This design was run with a modified .lib file in place of the original IHP SG13G2 PDK's. Gate delays, capacitances and power were changed (see the excerpt below), so these are not the results of the original IHP SG13G2. The PDK's .lef, .gds and wire RC files are unchanged.

--- config.mk ---
export PLATFORM = ihp-sg13g2
export DESIGN_NAME = micron_psram_responder
export DESIGN_NICKNAME = d
export VERILOG_FILES = /design/src/rtl/micron_psram_responder.sv
export SDC_FILE = /design/constraint.sdc
export NUM_CORES = 2
export LEC_CHECK = 0
export BUFFER_PORTS_ARGS = -buffer_cell sg13g2_buf_2
export CAP_MARGIN = 20
export CORE_AREA = 24 24 1176 1179
export CTS_CLUSTER_DIAMETER = 60
export CTS_CLUSTER_SIZE = 5
export DETAILED_ROUTE_END_ITERATION = 8
export DIE_AREA = 0 0 1200 1203
export HOLD_SLACK_MARGIN = 0.05
export LIB_FILES = /design/modified/sg13g2_stdcell_typ_1p20V_25C.lib
export PLACE_DENSITY = 0.42
export SYNTH_ARGS = -nofsm -noshare
export SYNTH_HDL_FRONTEND = slang
export SYNTH_SLANG_ARGS = --single-unit
--- constraint.sdc ---
create_clock -name clk50MHz -period 1.8 [get_ports clk50MHz]
set_input_delay 0.09 -clock clk50MHz [delete_from_list [all_inputs] [get_ports clk50MHz]]
set_output_delay 0.09 -clock clk50MHz [all_outputs]
set_load 0.005 [all_outputs]
--- src/rtl/micron_psram_responder.sv ---
// micron_psram_responder
// Device-side responder for the MT45W8 pseudo-SRAM pin interface. It latches a
// burst address, holds mwait for the access latency, then streams read data
// out of, or absorbs write data into, a small internal array.
// Optional feature: define MICRON_PSRAM_BCR_EN to make address phases with
// mcre=1 and mwe_L=0 load the latency code from maddr[13:11].
// Everything runs on clk50MHz; the gated device clock is never used as a clock.
module micron_psram_responder #(
   parameter int A_WIDTH    = 24,
   parameter int D_WIDTH    = 16,
   parameter int MEM_AW     = 8,
   parameter int RW_LATENCY = 4
) (
   input  logic               clk50MHz,
   input  logic               rst_L,
   input  logic [A_WIDTH-1:0] maddr,
   input  logic [D_WIDTH-1:0] mdata_in,
   output logic [D_WIDTH-1:0] mdata_out,
   output logic               mdata_oe,
   input  logic               moe_L,
   input  logic               mwe_L,
   input  logic               madv_L,
   input  logic               mce_L,
   input  logic               mcre,
   output logic               mwait
);

   typedef enum logic [1:0] {IDLE, LATENCY, READ, WRITE} state_t;

   localparam logic [2:0]        RESET_LAT = 3'(RW_LATENCY);
   localparam logic [MEM_AW-1:0] ADDR_ONE  = MEM_AW'(1);

   state_t              state;
   logic                op_write;
   logic [MEM_AW-1:0]   addr_q;
   logic [2:0]          lat_cnt;
   logic [2:0]          lat;
   logic                cfg_phase;
   logic                addr_phase;
   logic                mem_we;
   logic [D_WIDTH-1:0]  mem [0:(2**MEM_AW)-1];

   // Only the low index bits of maddr address the array; the rest (and mcre in
   // the default build) are intentionally ignored.
   logic unused_inputs;
   assign unused_inputs = ^{mcre, maddr};

   assign addr_phase = !mce_L && !madv_L;

`ifdef MICRON_PSRAM_BCR_EN
   assign cfg_phase = mcre;

   // Configuration register: holds the access latency code, clamped to >= 2.
   always_ff @(posedge clk50MHz or negedge rst_L) begin
      if (!rst_L)
         lat <= RESET_LAT;
      else if (addr_phase && mcre && !mwe_L)
         lat <= (maddr[13:11] < 3'd2) ? 3'd2 : maddr[13:11];
   end
`else
   assign cfg_phase = 1'b0;
   assign lat       = RESET_LAT;
`endif

   // Array writes happen only in WRITE with the chip still selected and no new
   // address phase aborting the burst on that edge.
   assign mem_we = (state == WRITE) && !mce_L && madv_L;

   // Read data is driven only while streaming and the controller enables output.
   assign mdata_oe = (state == READ) && !moe_L;

   // Access sequencer: address phase, latency countdown, then burst streaming.
   always_ff @(posedge clk50MHz or negedge rst_L) begin
      // NOTE: all state registers use non-blocking assignment so every branch
      // sees the pre-edge values of addr_q, lat_cnt and state.
      if (!rst_L) begin
         state     <= IDLE;
         op_write  <= 1'b0;
         addr_q    <= '0;
         lat_cnt   <= '0;
         mwait     <= 1'b0;
         mdata_out <= '0;
      end else if (mce_L) begin
         state <= IDLE;
         mwait <= 1'b0;
      end else if (!madv_L) begin
         if (cfg_phase) begin
            state <= IDLE;
            mwait <= 1'b0;
         end else begin
            addr_q   <= maddr[MEM_AW-1:0];
            op_write <= !mwe_L;
            lat_cnt  <= lat - 3'd1;
            state    <= LATENCY;
            mwait    <= 1'b1;
         end
      end else begin
         case (state)
            LATENCY: begin
               if (lat_cnt == 3'd0) begin
                  state <= op_write ? WRITE : READ;
                  mwait <= 1'b0;
               end else begin
                  lat_cnt <= lat_cnt - 3'd1;
               end
            end
            READ: begin
               mdata_out <= mem[addr_q];
               addr_q    <= addr_q + ADDR_ONE;
            end
            WRITE: begin
               addr_q <= addr_q + ADDR_ONE;
            end
            default: ;
         endcase
      end
   end

   // Storage array, written one word per cycle during a write burst.
   always_ff @(posedge clk50MHz) begin
      // NOTE: the array has no reset; its contents survive rst_L, and leaving
      // it out of the reset lets it map onto plain RAM.
      if (mem_we)
         mem[addr_q] <= mdata_in;
   end

endmodule

--- ihp-sg13g2_excerpts/config.mk ---
# Excerpt of ihp-sg13g2/config.mk
# A value set with ?= is a default, which the design's own settings replace.
export DONT_USE_CELLS += \
sg13g2_lgcp_1 \
sg13g2_sighold \
sg13g2_slgcp_1 \
sg13g2_dfrbp_2
export IO_PLACER_V ?= Metal2
export IO_PLACER_H ?= Metal3
export MIN_ROUTING_LAYER    ?= Metal2
export MAX_ROUTING_LAYER    ?= Metal5
--- ihp-sg13g2_excerpts/tech.lef ---
# Excerpt of ihp-sg13g2/lef/sg13g2_tech.lef
LAYER Metal2
  TYPE ROUTING ;
  DIRECTION VERTICAL ;
  PITCH 0.48 ;
  WIDTH 0.20 ;
END Metal2
LAYER Metal3
  TYPE ROUTING ;
  DIRECTION HORIZONTAL ;
  PITCH 0.42 ;
  WIDTH 0.20 ;
END Metal3
LAYER Metal4
  TYPE ROUTING ;
  DIRECTION VERTICAL ;
  PITCH 0.48 ;
  WIDTH 0.20 ;
END Metal4
LAYER Metal5
  TYPE ROUTING ;
  DIRECTION HORIZONTAL ;
  PITCH 0.42 ;
  WIDTH 0.20 ;
END Metal5
# Excerpt of ihp-sg13g2/lef/sg13g2_stdcell.lef
SITE CoreSite
  CLASS CORE ;
  SIZE 0.48 BY 3.78 ;
END CoreSite
--- ihp-sg13g2_excerpts/setRC.tcl ---
# Excerpt of ihp-sg13g2/setRC.tcl
# Resistance in kohm and capacitance in pF, per um of wire. Final timing uses extracted values instead.
set_layer_rc -layer Metal2 -resistance 2.53519E-03 -capacitance 1.69121E-04
set_layer_rc -layer Metal3 -resistance 1.54329E-03 -capacitance 1.82832E-04
set_layer_rc -layer Metal4 -resistance 6.31424E-04 -capacitance 1.66454E-04
set_layer_rc -layer Metal5 -resistance 6.84051E-04 -capacitance 8.57431E-05
set_wire_rc -signal -resistance 2.07259E-03 -capacitance 1.73072E-04
set_wire_rc -clock -resistance 2.48603E-03 -capacitance 1.44812E-04
--- ihp-sg13g2_excerpts/modified/cells.lib ---
/* modified .lib: these are not the original PDK's values */
/* An excerpt, not the whole library; the values are the modified ones that the flow read. Cells:
   for some kinds of gate, the type with the most total area after synthesis. It also covers part of
   the worst setup path after layout. Some of that path's arcs have their delay table, with only the
   index points near the path's slews and loads. Where several tables fit an arc's edges, the
   slowest sets its delay; tables that set no delay on this path are left out. Further tables are
   examples, with their first few index points only. Other cells, attributes and tables are omitted.
   */
/* /design/modified/sg13g2_stdcell_typ_1p20V_25C.lib (modified) */
library (sg13g2_stdcell_typ_1p20V_25C) {
  delay_model : table_lookup;
  capacitive_load_unit (1,pf);
  leakage_power_unit : "1pW";
  time_unit : "1ns";
  voltage_unit : "1V";
  nom_voltage : 1.2;
  power_lut_template (POWER_7x7ds1) {
    variable_1 : input_transition_time;
    variable_2 : total_output_net_capacitance;
  }
  lu_table_template (TIMING_DELAY_7x7ds1) {
    variable_1 : input_net_transition;
    variable_2 : total_output_net_capacitance;
  }
  power_lut_template (passive_POWER_7x1ds1) {
    variable_1 : input_transition_time;
  }
  cell (sg13g2_a22oi_1) {
    area : 10.8486;
    cell_leakage_power : 154.14;
    pin (Y) {
      direction : "output";
      function : "!((A1*A2)+(B1*B2))";
      max_capacitance : 0.3;
      timing () {
        related_pin : "A1";
        timing_sense : negative_unate;
        timing_type : combinational;
        when : "(A2 * B1)";
        cell_rise (TIMING_DELAY_7x7ds1) {
          index_1 ("0.0186, 0.0966, 0.174");
          index_2 ("0.039, 0.0648, 0.108");
          values ( \
            "0.181989, 0.280276, 0.444381", \
            "0.204217, 0.302634, 0.467315", \
            "0.223049, 0.321651, 0.486434" \
          );
        }
      }
    }
    pin (A1) {
      direction : "input";
      capacitance : 0.00220356;
    }
    pin (A2) {
      direction : "input";
      capacitance : 0.00219794;
    }
    pin (B1) {
      direction : "input";
      capacitance : 0.00215689;
    }
    pin (B2) {
      direction : "input";
      capacitance : 0.00214093;
    }
  }
  cell (sg13g2_and2_1) {
    area : 9.072;
    cell_leakage_power : 287.605;
    pin (X) {
      direction : "output";
      function : "(A*B)";
      max_capacitance : 0.3;
      timing () {
        related_pin : "A";
        timing_sense : positive_unate;
        timing_type : combinational;
        cell_rise (TIMING_DELAY_7x7ds1) {
          index_1 ("0.0186, 0.0966, 0.174");
          index_2 ("0.001, 0.0234");
          values ( \
            "0.0351377, 0.0715935", \
            "0.0521982, 0.0891699", \
            "0.0633938, 0.100803" \
          );
        }
      }
    }
    pin (A) {
      direction : "input";
      capacitance : 0.00165266;
    }
    pin (B) {
      direction : "input";
      capacitance : 0.00164848;
    }
  }
  cell (sg13g2_buf_2) {
    area : 9.072;
    pin (X) {
      direction : "output";
      function : "A";
      max_capacitance : 0.6;
      timing () {
        related_pin : "A";
        timing_sense : positive_unate;
        timing_type : combinational;
        cell_rise (TIMING_DELAY_7x7ds1) {
          index_1 ("0.0186, 0.0966");
          index_2 ("0.001, 0.0468, 0.078");
          values ( \
            "0.0313982, 0.0706731, 0.0951815", \
            "0.0523647, 0.0922449, 0.116726" \
          );
        }
        cell_fall (TIMING_DELAY_7x7ds1) {
          index_1 ("0.0186, 0.0966");
          index_2 ("0.001, 0.0468, 0.078");
          values ( \
            "0.0341867, 0.0686381, 0.0883154", \
            "0.0545041, 0.0896834, 0.109408" \
          );
        }
      }
    }
    pin (A) {
      direction : "input";
      capacitance : 0.00170252;
    }
  }
  cell (sg13g2_buf_8) {
    area : 23.5872;
    cell_leakage_power : 1129.08;
    pin (X) {
      direction : "output";
      function : "A";
      max_capacitance : 2.4;
      internal_power () {
        related_pin : "A";
        rise_power (POWER_7x7ds1) {
          index_1 ("0.0186, 0.0966");
          index_2 ("0.001, 0.1872, 0.312");
          values ( \
            "0.0317392, 0.0353691, 0.0355527", \
            "0.0311139, 0.0336257, 0.0344943" \
          );
        }
      }
    }
    pin (A) {
      direction : "input";
      capacitance : 0.00556776;
    }
  }
  cell (sg13g2_dfrbpq_1) {
    area : 48.9888;
    cell_leakage_power : 821.931;
    pin (Q) {
      direction : "output";
      function : "IQ";
      max_capacitance : 0.3;
    }
    pin (CLK) {
      direction : "input";
      capacitance : 0.00249271;
      internal_power () {
        rise_power (passive_POWER_7x1ds1) {
          index_1 ("0.0186, 0.0966, 0.174");
          values ( \
            "0.00983165, 0.00948784, 0.00951134" \
          );
        }
      }
    }
    pin (D) {
      direction : "input";
      capacitance : 0.00127766;
    }
    pin (RESET_B) {
      direction : "input";
      capacitance : 0.00457799;
    }
    ff (IQ,IQN) {
      clear : "RESET_B'";
      clocked_on : "CLK";
      next_state : "D";
    }
  }
  cell (sg13g2_dfrbpq_2) {
    area : 50.8032;
    pin (Q) {
      direction : "output";
      function : "IQ";
      max_capacitance : 0.6;
      timing () {
        related_pin : "CLK";
        timing_sense : non_unate;
        timing_type : rising_edge;
        cell_rise (TIMING_DELAY_7x7ds1) {
          index_1 ("0.0186, 0.0966, 0.174");
          index_2 ("0.001, 0.0468");
          values ( \
            "0.144032, 0.205751", \
            "0.176324, 0.238035", \
            "0.198415, 0.260112" \
          );
        }
      }
    }
    pin (CLK) {
      direction : "input";
      capacitance : 0.00250115;
    }
    pin (D) {
      direction : "input";
      capacitance : 0.00128095;
    }
    pin (RESET_B) {
      direction : "input";
      capacitance : 0.00461765;
    }
    ff (IQ,IQN) {
      clear : "RESET_B'";
      clocked_on : "CLK";
      next_state : "D";
    }
  }
  cell (sg13g2_inv_1) {
    area : 5.4432;
    cell_leakage_power : 113.406;
    pin (Y) {
      direction : "output";
      function : "!(A)";
      max_capacitance : 0.3;
      timing () {
        related_pin : "A";
        timing_sense : negative_unate;
        timing_type : combinational;
        cell_rise (TIMING_DELAY_7x7ds1) {
          index_1 ("0.0186, 0.0966");
          index_2 ("0.001, 0.0234");
          values ( \
            "0.0207703, 0.0857459", \
            "0.0402317, 0.128653" \
          );
        }
      }
    }
    pin (A) {
      direction : "input";
      capacitance : 0.00200722;
    }
  }
  cell (sg13g2_mux2_1) {
    area : 18.144;
    cell_leakage_power : 362.118;
    pin (X) {
      direction : "output";
      function : "(!S*A0)+(S*A1)";
      max_capacitance : 0.3;
      internal_power () {
        related_pin : "S";
        rise_power (POWER_7x7ds1) {
          index_1 ("0.0186, 0.0966");
          index_2 ("0.001, 0.0234");
          values ( \
            "0.00544606, 0.00567442", \
            "0.00539126, 0.00560804" \
          );
        }
      }
    }
    pin (A0) {
      direction : "input";
      capacitance : 0.0025303;
    }
    pin (A1) {
      direction : "input";
      capacitance : 0.002625;
    }
    pin (S) {
      direction : "input";
      capacitance : 0.00459578;
    }
  }
  cell (sg13g2_mux4_1) {
    area : 38.1024;
    pin (X) {
      direction : "output";
      function : "(A0*(!S0*!S1))+(A1*(S0*!S1))+(A2*(!S0*S1))+(A3*(S0*S1))";
      max_capacitance : 0.3;
      timing () {
        related_pin : "S0";
        timing_sense : negative_unate;
        timing_type : combinational;
        when : "(A2 * !A3 * S1)";
        cell_fall (TIMING_DELAY_7x7ds1) {
          index_1 ("0.0186, 0.0966");
          index_2 ("0.0234, 0.039, 0.0648");
          values ( \
            "0.215108, 0.246484, 0.293472", \
            "0.24588, 0.277341, 0.324512" \
          );
        }
      }
    }
    pin (A0) {
      direction : "input";
      capacitance : 0.00253198;
    }
    pin (A1) {
      direction : "input";
      capacitance : 0.00251136;
    }
    pin (A2) {
      direction : "input";
      capacitance : 0.00253076;
    }
    pin (A3) {
      direction : "input";
      capacitance : 0.00258696;
    }
    pin (S0) {
      direction : "input";
      capacitance : 0.00750639;
    }
    pin (S1) {
      direction : "input";
      capacitance : 0.00456643;
    }
  }
  cell (sg13g2_nand2_1) {
    area : 7.2576;
    cell_leakage_power : 137.305;
    pin (Y) {
      direction : "output";
      function : "!(A*B)";
      max_capacitance : 0.3;
    }
    pin (A) {
      direction : "input";
      capacitance : 0.00256848;
    }
    pin (B) {
      direction : "input";
      capacitance : 0.00265053;
    }
  }
  cell (sg13g2_nand3_1) {
    area : 9.072;
    pin (Y) {
      direction : "output";
      function : "!(A*B*C)";
      max_capacitance : 0.3;
      timing () {
        related_pin : "A";
        timing_sense : negative_unate;
        timing_type : combinational;
        cell_fall (TIMING_DELAY_7x7ds1) {
          index_1 ("0.0186, 0.0966, 0.174, 0.3294");
          index_2 ("0.001, 0.0234, 0.039");
          values ( \
            "0.0250399, 0.102739, 0.155784", \
            "0.0395697, 0.123736, 0.177084", \
            "0.0488109, 0.143828, 0.198231", \
            "0.0616432, 0.177388, 0.237191" \
          );
        }
      }
    }
    pin (A) {
      direction : "input";
      capacitance : 0.002563;
    }
    pin (B) {
      direction : "input";
      capacitance : 0.00267845;
    }
    pin (C) {
      direction : "input";
      capacitance : 0.00265146;
    }
  }
  cell (sg13g2_nor2_1) {
    area : 7.2576;
    cell_leakage_power : 129.361;
    pin (Y) {
      direction : "output";
      function : "!(A+B)";
      max_capacitance : 0.3;
    }
    pin (A) {
      direction : "input";
      capacitance : 0.00234132;
    }
    pin (B) {
      direction : "input";
      capacitance : 0.00224768;
    }
  }
  cell (sg13g2_nor2b_1) {
    area : 9.072;
    pin (Y) {
      direction : "output";
      function : "!(A+!B_N)";
      max_capacitance : 0.3;
      timing () {
        related_pin : "B_N";
        timing_sense : positive_unate;
        timing_type : combinational;
        cell_fall (TIMING_DELAY_7x7ds1) {
          index_1 ("0.0186, 0.0966");
          index_2 ("0.001, 0.0234");
          values ( \
            "0.043018, 0.0824309", \
            "0.0673964, 0.107671" \
          );
        }
      }
    }
    pin (A) {
      direction : "input";
      capacitance : 0.00225108;
    }
    pin (B_N) {
      direction : "input";
      capacitance : 0.00174477;
    }
  }
  cell (sg13g2_o21ai_1) {
    area : 9.072;
    cell_leakage_power : 265.944;
    pin (Y) {
      direction : "output";
      function : "!((A1+A2)*B1)";
      max_capacitance : 0.3;
      timing () {
        related_pin : "A1";
        timing_sense : negative_unate;
        timing_type : combinational;
        cell_rise (TIMING_DELAY_7x7ds1) {
          index_1 ("0.0186, 0.0966, 0.174");
          index_2 ("0.001, 0.0234, 0.039");
          values ( \
            "0.0347576, 0.116286, 0.172112", \
            "0.0495811, 0.133137, 0.189109", \
            "0.0592197, 0.147558, 0.203735" \
          );
        }
      }
    }
    pin (A1) {
      direction : "input";
      capacitance : 0.0023938;
    }
    pin (A2) {
      direction : "input";
      capacitance : 0.00237183;
    }
    pin (B1) {
      direction : "input";
      capacitance : 0.00227884;
    }
  }
  cell (sg13g2_or2_1) {
    area : 9.072;
    cell_leakage_power : 216.003;
    pin (X) {
      direction : "output";
      function : "(A+B)";
      max_capacitance : 0.3;
      timing () {
        related_pin : "A";
        timing_sense : positive_unate;
        timing_type : combinational;
        cell_rise (TIMING_DELAY_7x7ds1) {
          index_1 ("0.0186, 0.0966");
          index_2 ("0.001, 0.0234, 0.039");
          values ( \
            "0.0360747, 0.0782982, 0.106095", \
            "0.0598595, 0.102418, 0.130249" \
          );
        }
      }
    }
    pin (A) {
      direction : "input";
      capacitance : 0.00172812;
    }
    pin (B) {
      direction : "input";
      capacitance : 0.00160798;
    }
  }
  cell (sg13g2_tiehi) {
    area : 7.2576;
    cell_leakage_power : 77.8086;
    pin (L_HI) {
      direction : "output";
      function : "1";
    }
  }
}
# results with the modified .lib
## The excerpt's cells in the synthesized netlist

Instances and area:

| cell type | number | area of all instances (µm²) |
|---|---|---|
| dfrbpq_1 | 4,127 | 202,176.8 |
| mux2_1 | 4,163 | 75,533.5 |
| mux4_1 | 987 | 37,607.1 |
| buf_8 | 428 | 10,095.3 |
| a22oi_1 | 307 | 3,330.5 |
| nand2_1 | 392 | 2,845.0 |
| nand3_1 | 182 | 1,651.1 |
| o21ai_1 | 131 | 1,188.4 |
| nor2_1 | 105 | 762.0 |
| buf_2 | 69 | 626.0 |
| and2_1 | 37 | 335.7 |
| or2_1 | 21 | 190.5 |
| nor2b_1 | 18 | 163.3 |
| inv_1 | 17 | 92.5 |
| tiehi | 1 | 7.3 |
| types not in the excerpt (24) | 1,719 | 20,856.5 |
| total | 12,704 | 357,461.5 |

## Worst setup path after layout, arc by arc

With extracted wires. A load is pins plus wire; the timer also models wire resistance, so a delay can differ from the table's value at that load.

- Path type: register -> register
- Clock arrival at the launching flip-flop: 0.3293 ns

Arcs:

| cell type | arc | edge in and out | input wire delay (ns) | input slew (ns) | output load (pF) | arc delay (ns) |
|---|---|---|---|---|---|---|
| dfrbpq_2 | CLK to Q | rise to rise | 0.0000 | 0.0107 | 0.0348 | 0.1857 |
| buf_4 | A to X | rise to rise | 0.0002 | 0.0699 | 0.0674 | 0.0842 |
| buf_2 | A to X | rise to rise | 0.0017 | 0.0467 | 0.0580 | 0.0851 |
| buf_2 | A to X | rise to rise | 0.0048 | 0.0706 | 0.0186 | 0.0604 |
| buf_2 | A to X | rise to rise | 0.0005 | 0.0275 | 0.0642 | 0.0846 |
| buf_2 | A to X | rise to rise | 0.0043 | 0.0774 | 0.0349 | 0.0761 |
| buf_2 | A to X | rise to rise | 0.0011 | 0.0453 | 0.0465 | 0.0773 |
| mux4_1 | S0 to X | rise to fall | 0.0009 | 0.0570 | 0.0584 | 0.2946 |
| a22oi_1 | A1 to Y | fall to rise | 0.0052 | 0.1547 | 0.0640 | 0.3117 |
| nand4_1 | B to Y | rise to fall | 0.0046 | 0.3648 | 0.0069 | 0.1180 |
| buf_2 | A to X | fall to fall | 0.0001 | 0.0848 | 0.0074 | 0.0563 |
| nor4_2 | B to Y | fall to rise | 0.0001 | 0.0148 | 0.0090 | 0.1117 |
| nand3_1 | A to Y | rise to fall | 0.0001 | 0.1013 | 0.0038 | 0.0506 |
| nor2b_1 | B_N to Y | fall to fall | 0.0000 | 0.0388 | 0.0019 | 0.0509 |

- Data arrival time: 1.9998 ns
- Required time: 2.0422 ns
- Path slack: 0.0424 ns

# results with the modified .lib
==> impl_metrics.ini <==
[critical_path]
crit_top_cell = buf_2
worst_setup_path_start_kind = flop
crit_family = buffers and inverters
arrival_ns = 2.00
crit_buf_inv = 7
crit_fanout = 6
crit_chain = buf_4, buf_2, buf_2, buf_2, buf_2, buf_2, mux4_1, a22oi_1, nand4_1, buf_2, nor4_2, nand3_1, nor2b_1
slowest_stage = a22oi_1
cp_slowest_stage_delay_ns = 0.31
endpoint_kind = flop
cp.required_ns = 2.04
critical_path_class = reg -> reg

[sta]
finalSetupViolCount = 0
fin_setup_tns_ns = 0
finalHoldViolCount = 0
slew_violations = 0
post-route-period-util_pct = 97.6
drv_fanout = 6
layout_setup_ws_ns = 0.0424
fin_crit_ns = 1.76
relSlewSlack_pct = 68.8
fin_worst_skew_ns = 0.0215
max_clock_freq_mhz = 569
worst_slew_pin_slew_ns = 0.782

[clock_tree]
h-tree-depth = 7
cts_sinks = 4127
cts.clk_slew.worst_paths_ns = 0.01
clock_latency_ns = 0.34
cts-buffers-inserted = 1072
cts_tree = done
clockBufferDepth = 6
clockRootBuffer = buf_16

[floorplan]
die-area_sq_mm = 1.44
core_sq_mm = 1.32
tap_cells = 0
ioPinCount = 65
fp.dieW_mm = 1.20
floorplan.rows = 304
dieHeight_mm = 1.20
start_util_pct = 27.0

[global_routing]
grt-busiest-layer = Metal2
antenna_found_initial = 85
grt_pass1_wl_mm = 1430
grt_use_metal4_pct = 0.546
grt_util_metal3_pct = 16.4
grt_overflow = 0
use_metal2_pct = 20.7
grt_use_total_pct = 9.38
grt_max_degree = 9
grt_pass1_vias = 133000

[synth]
netlist_area_sq_mm = 0.357
synthFlopType = dfrbpq_1
yosysSeqAreaShare_pct = 56.6
ys_ff_latch = 4127
synth_cell_types = 39
synth_area_per_cell_sq_um = 28.1
yosys_warnings = 1
synth_cells = 12700

[power]
p_leak_nw = 79400
p_per_area_mw_per_mm2 = 533
irDropWorstVdd_mv = 14.2

[placement]
port_buffers = 47
place_congestion = 0.554
pre_cts_slack_ns = -0.176
dp_hpwl_mm = 873

[detailed_routing]
drc = 0
wl_metal3_mm = 519
drtAntennaViolNets = 0
wl_metal2_mm = 528
viasPerCell = 6.18
vias = 122000
dr.first_iter.drc_count = 7422
first_pass_iters = 6
wirelength_mm = 1090
dr_wl_metal4_mm = 37.4
wl_per_cell_um = 55.3

[hold_path]
hold_path_class = reg -> reg

[finish]
area_growth_pct = 23.4
drive_gt1_share_pct = 13.2
nets = 19600

[job]
maxCapViolations = 0

[outcome]
violations = max-fanout violations
outcome = finished, violations left
synthesized netlist by cell type, types with 2 or more instances:
cell         n  share of area [%]
and2_1      37              0.094
a21o_1      20              0.071
and3_1       8              0.028
and4_1      14              0.057
nand3_1    182               0.46
nor2_1     105               0.21
a221oi_1    49               0.20
dfrbpq_1  4127                 57
nor4_2      24               0.15
nand3b_1     8              0.028
buf_1      534                1.1
o21ai_1    131               0.33
nor2b_1     18              0.046
nand2b_2     2             0.0081
mux2_1    4163                 21
buf_2       69               0.18
or2_1       21              0.053
nor3_1      81               0.21
inv_1       17              0.026
or3_1        4              0.014
nor3_2      18              0.082
inv_4        2             0.0061
buf_16      58               0.74
a21oi_1    120               0.30
inv_2        2             0.0041
buf_4      541                2.2
mux4_1     987                 11
nand2b_1   112               0.28
nand2_1    392               0.80
or4_1        6              0.024
nor4_1      37               0.11
nand4_1     61               0.19
nor2_2      10              0.030
nand2_2      6              0.018
buf_8      428                2.8
a22oi_1    307               0.93
cell usage in the layout (no fill, tap or decap), drive strengths merged:
cell type / count
o21ai: 131
nand4: 61
nand3: 182
inv: 43
and4: 14
antennanp: 33
mux4: 987
a221oi: 49
and2: 37
a21oi: 120
mux2: 4163
or2: 21
a22oi: 307
or3: 4
and3: 9
or4: 6
nor4: 61
nor2: 115
tiehi: 4096
nand3b: 8
nand2b: 114
a21o: 20
nor2b: 19
nand2: 398
dlygate4sd3: 50
nor3: 99
buf: 4465
dfrbpq: 4127
path summary, 6_finish.rpt:
kind,slack (ns),to,depth (start not counted),from
min,0.22,lat_cnt[0],2,lat_cnt[0]
max,0.04,mdata_out[11],13,addr_q[0]
max in group asynchronous,1.24,addr_q[0],4,rst_L
min reg2reg,0.22,lat_cnt[0],2,lat_cnt[0]
max reg2reg,0.04,mdata_out[11],13,addr_q[0]
min in group asynchronous,0.36,mdata_out[6],3,rst_L
report_power, final:
| part | switching (mW) | internal [mW] |
|---|---|---|
| logic | 8.68 | 4.82 |
| clock network | 31.3 | 79.1 |
| registers | 0.0742 | 111 |
cell type report:
cell class	count	area, sq um
diodes	33	180
clock buffers	1211	51900
clock inverters	22	240
fillers	82100	883000
inverters	21	129
multi-input cells	6925	130000
flip-flops and latches	4127	202000
tie cells	4096	29700
repair buffers	3304	26800
cell families after synthesis:
group / after synthesis / synth area share, %
DFF: 4127 / 56.6
AOI/OAI and AO/OA: 627 / 1.84
buffers and inverters: 1651 / 7.05
muxes: 5150 / 31.7
and+or+nand+nor: 1148 / 2.90
other: 1 / 0.00203
worst min-delay path: cells and delay by family, from the launching register on:
family / cells / cell delay, ns
DFF: 1 / 0.15
AOI/OAI and AO/OA: 2 / 0.04
registers in the layout, indices dropped and copies added, names as in the netlist:
| signal | flops |
|---|---|
| mdata_out | 16 |
| op_write | 1 |
| addr_q | 8 |
| mem | 4096 |
| state | 2 |
| lat_cnt | 3 |
| mwait | 1 |
routing by layer:
layer | vias up | part of all wire (%)
Metal1 | 61000 | -
Metal2 | 58300 | 48
Metal3 | 2515 | 48
Metal4 | 216 | 3.4
Metal5 | - | 0.75
repair_timing:
item,CTS,global route
setup endpoints to repair,24,19
hold endpoints to repair,411,5
setup buffers,0,2
pin swaps,5,3
resized for setup,19,11
hold buffers,45,5
per-stage QoR:
step,utilization (%),power [mW],instances,hold slack [ns],cell area [sq um]
finish,33.3,235,19700,0.220,441000
global route,33.3,241,19700,0.0646,441000
floorplan,-,121,16800,0.142,387000
CTS,33.3,235,19700,0.0515,441000
global placement,29.3,125,18400,0.207,388000
detailed placement,29.3,125,18400,0.205,388000
Power figures use the tool's default switching activity.
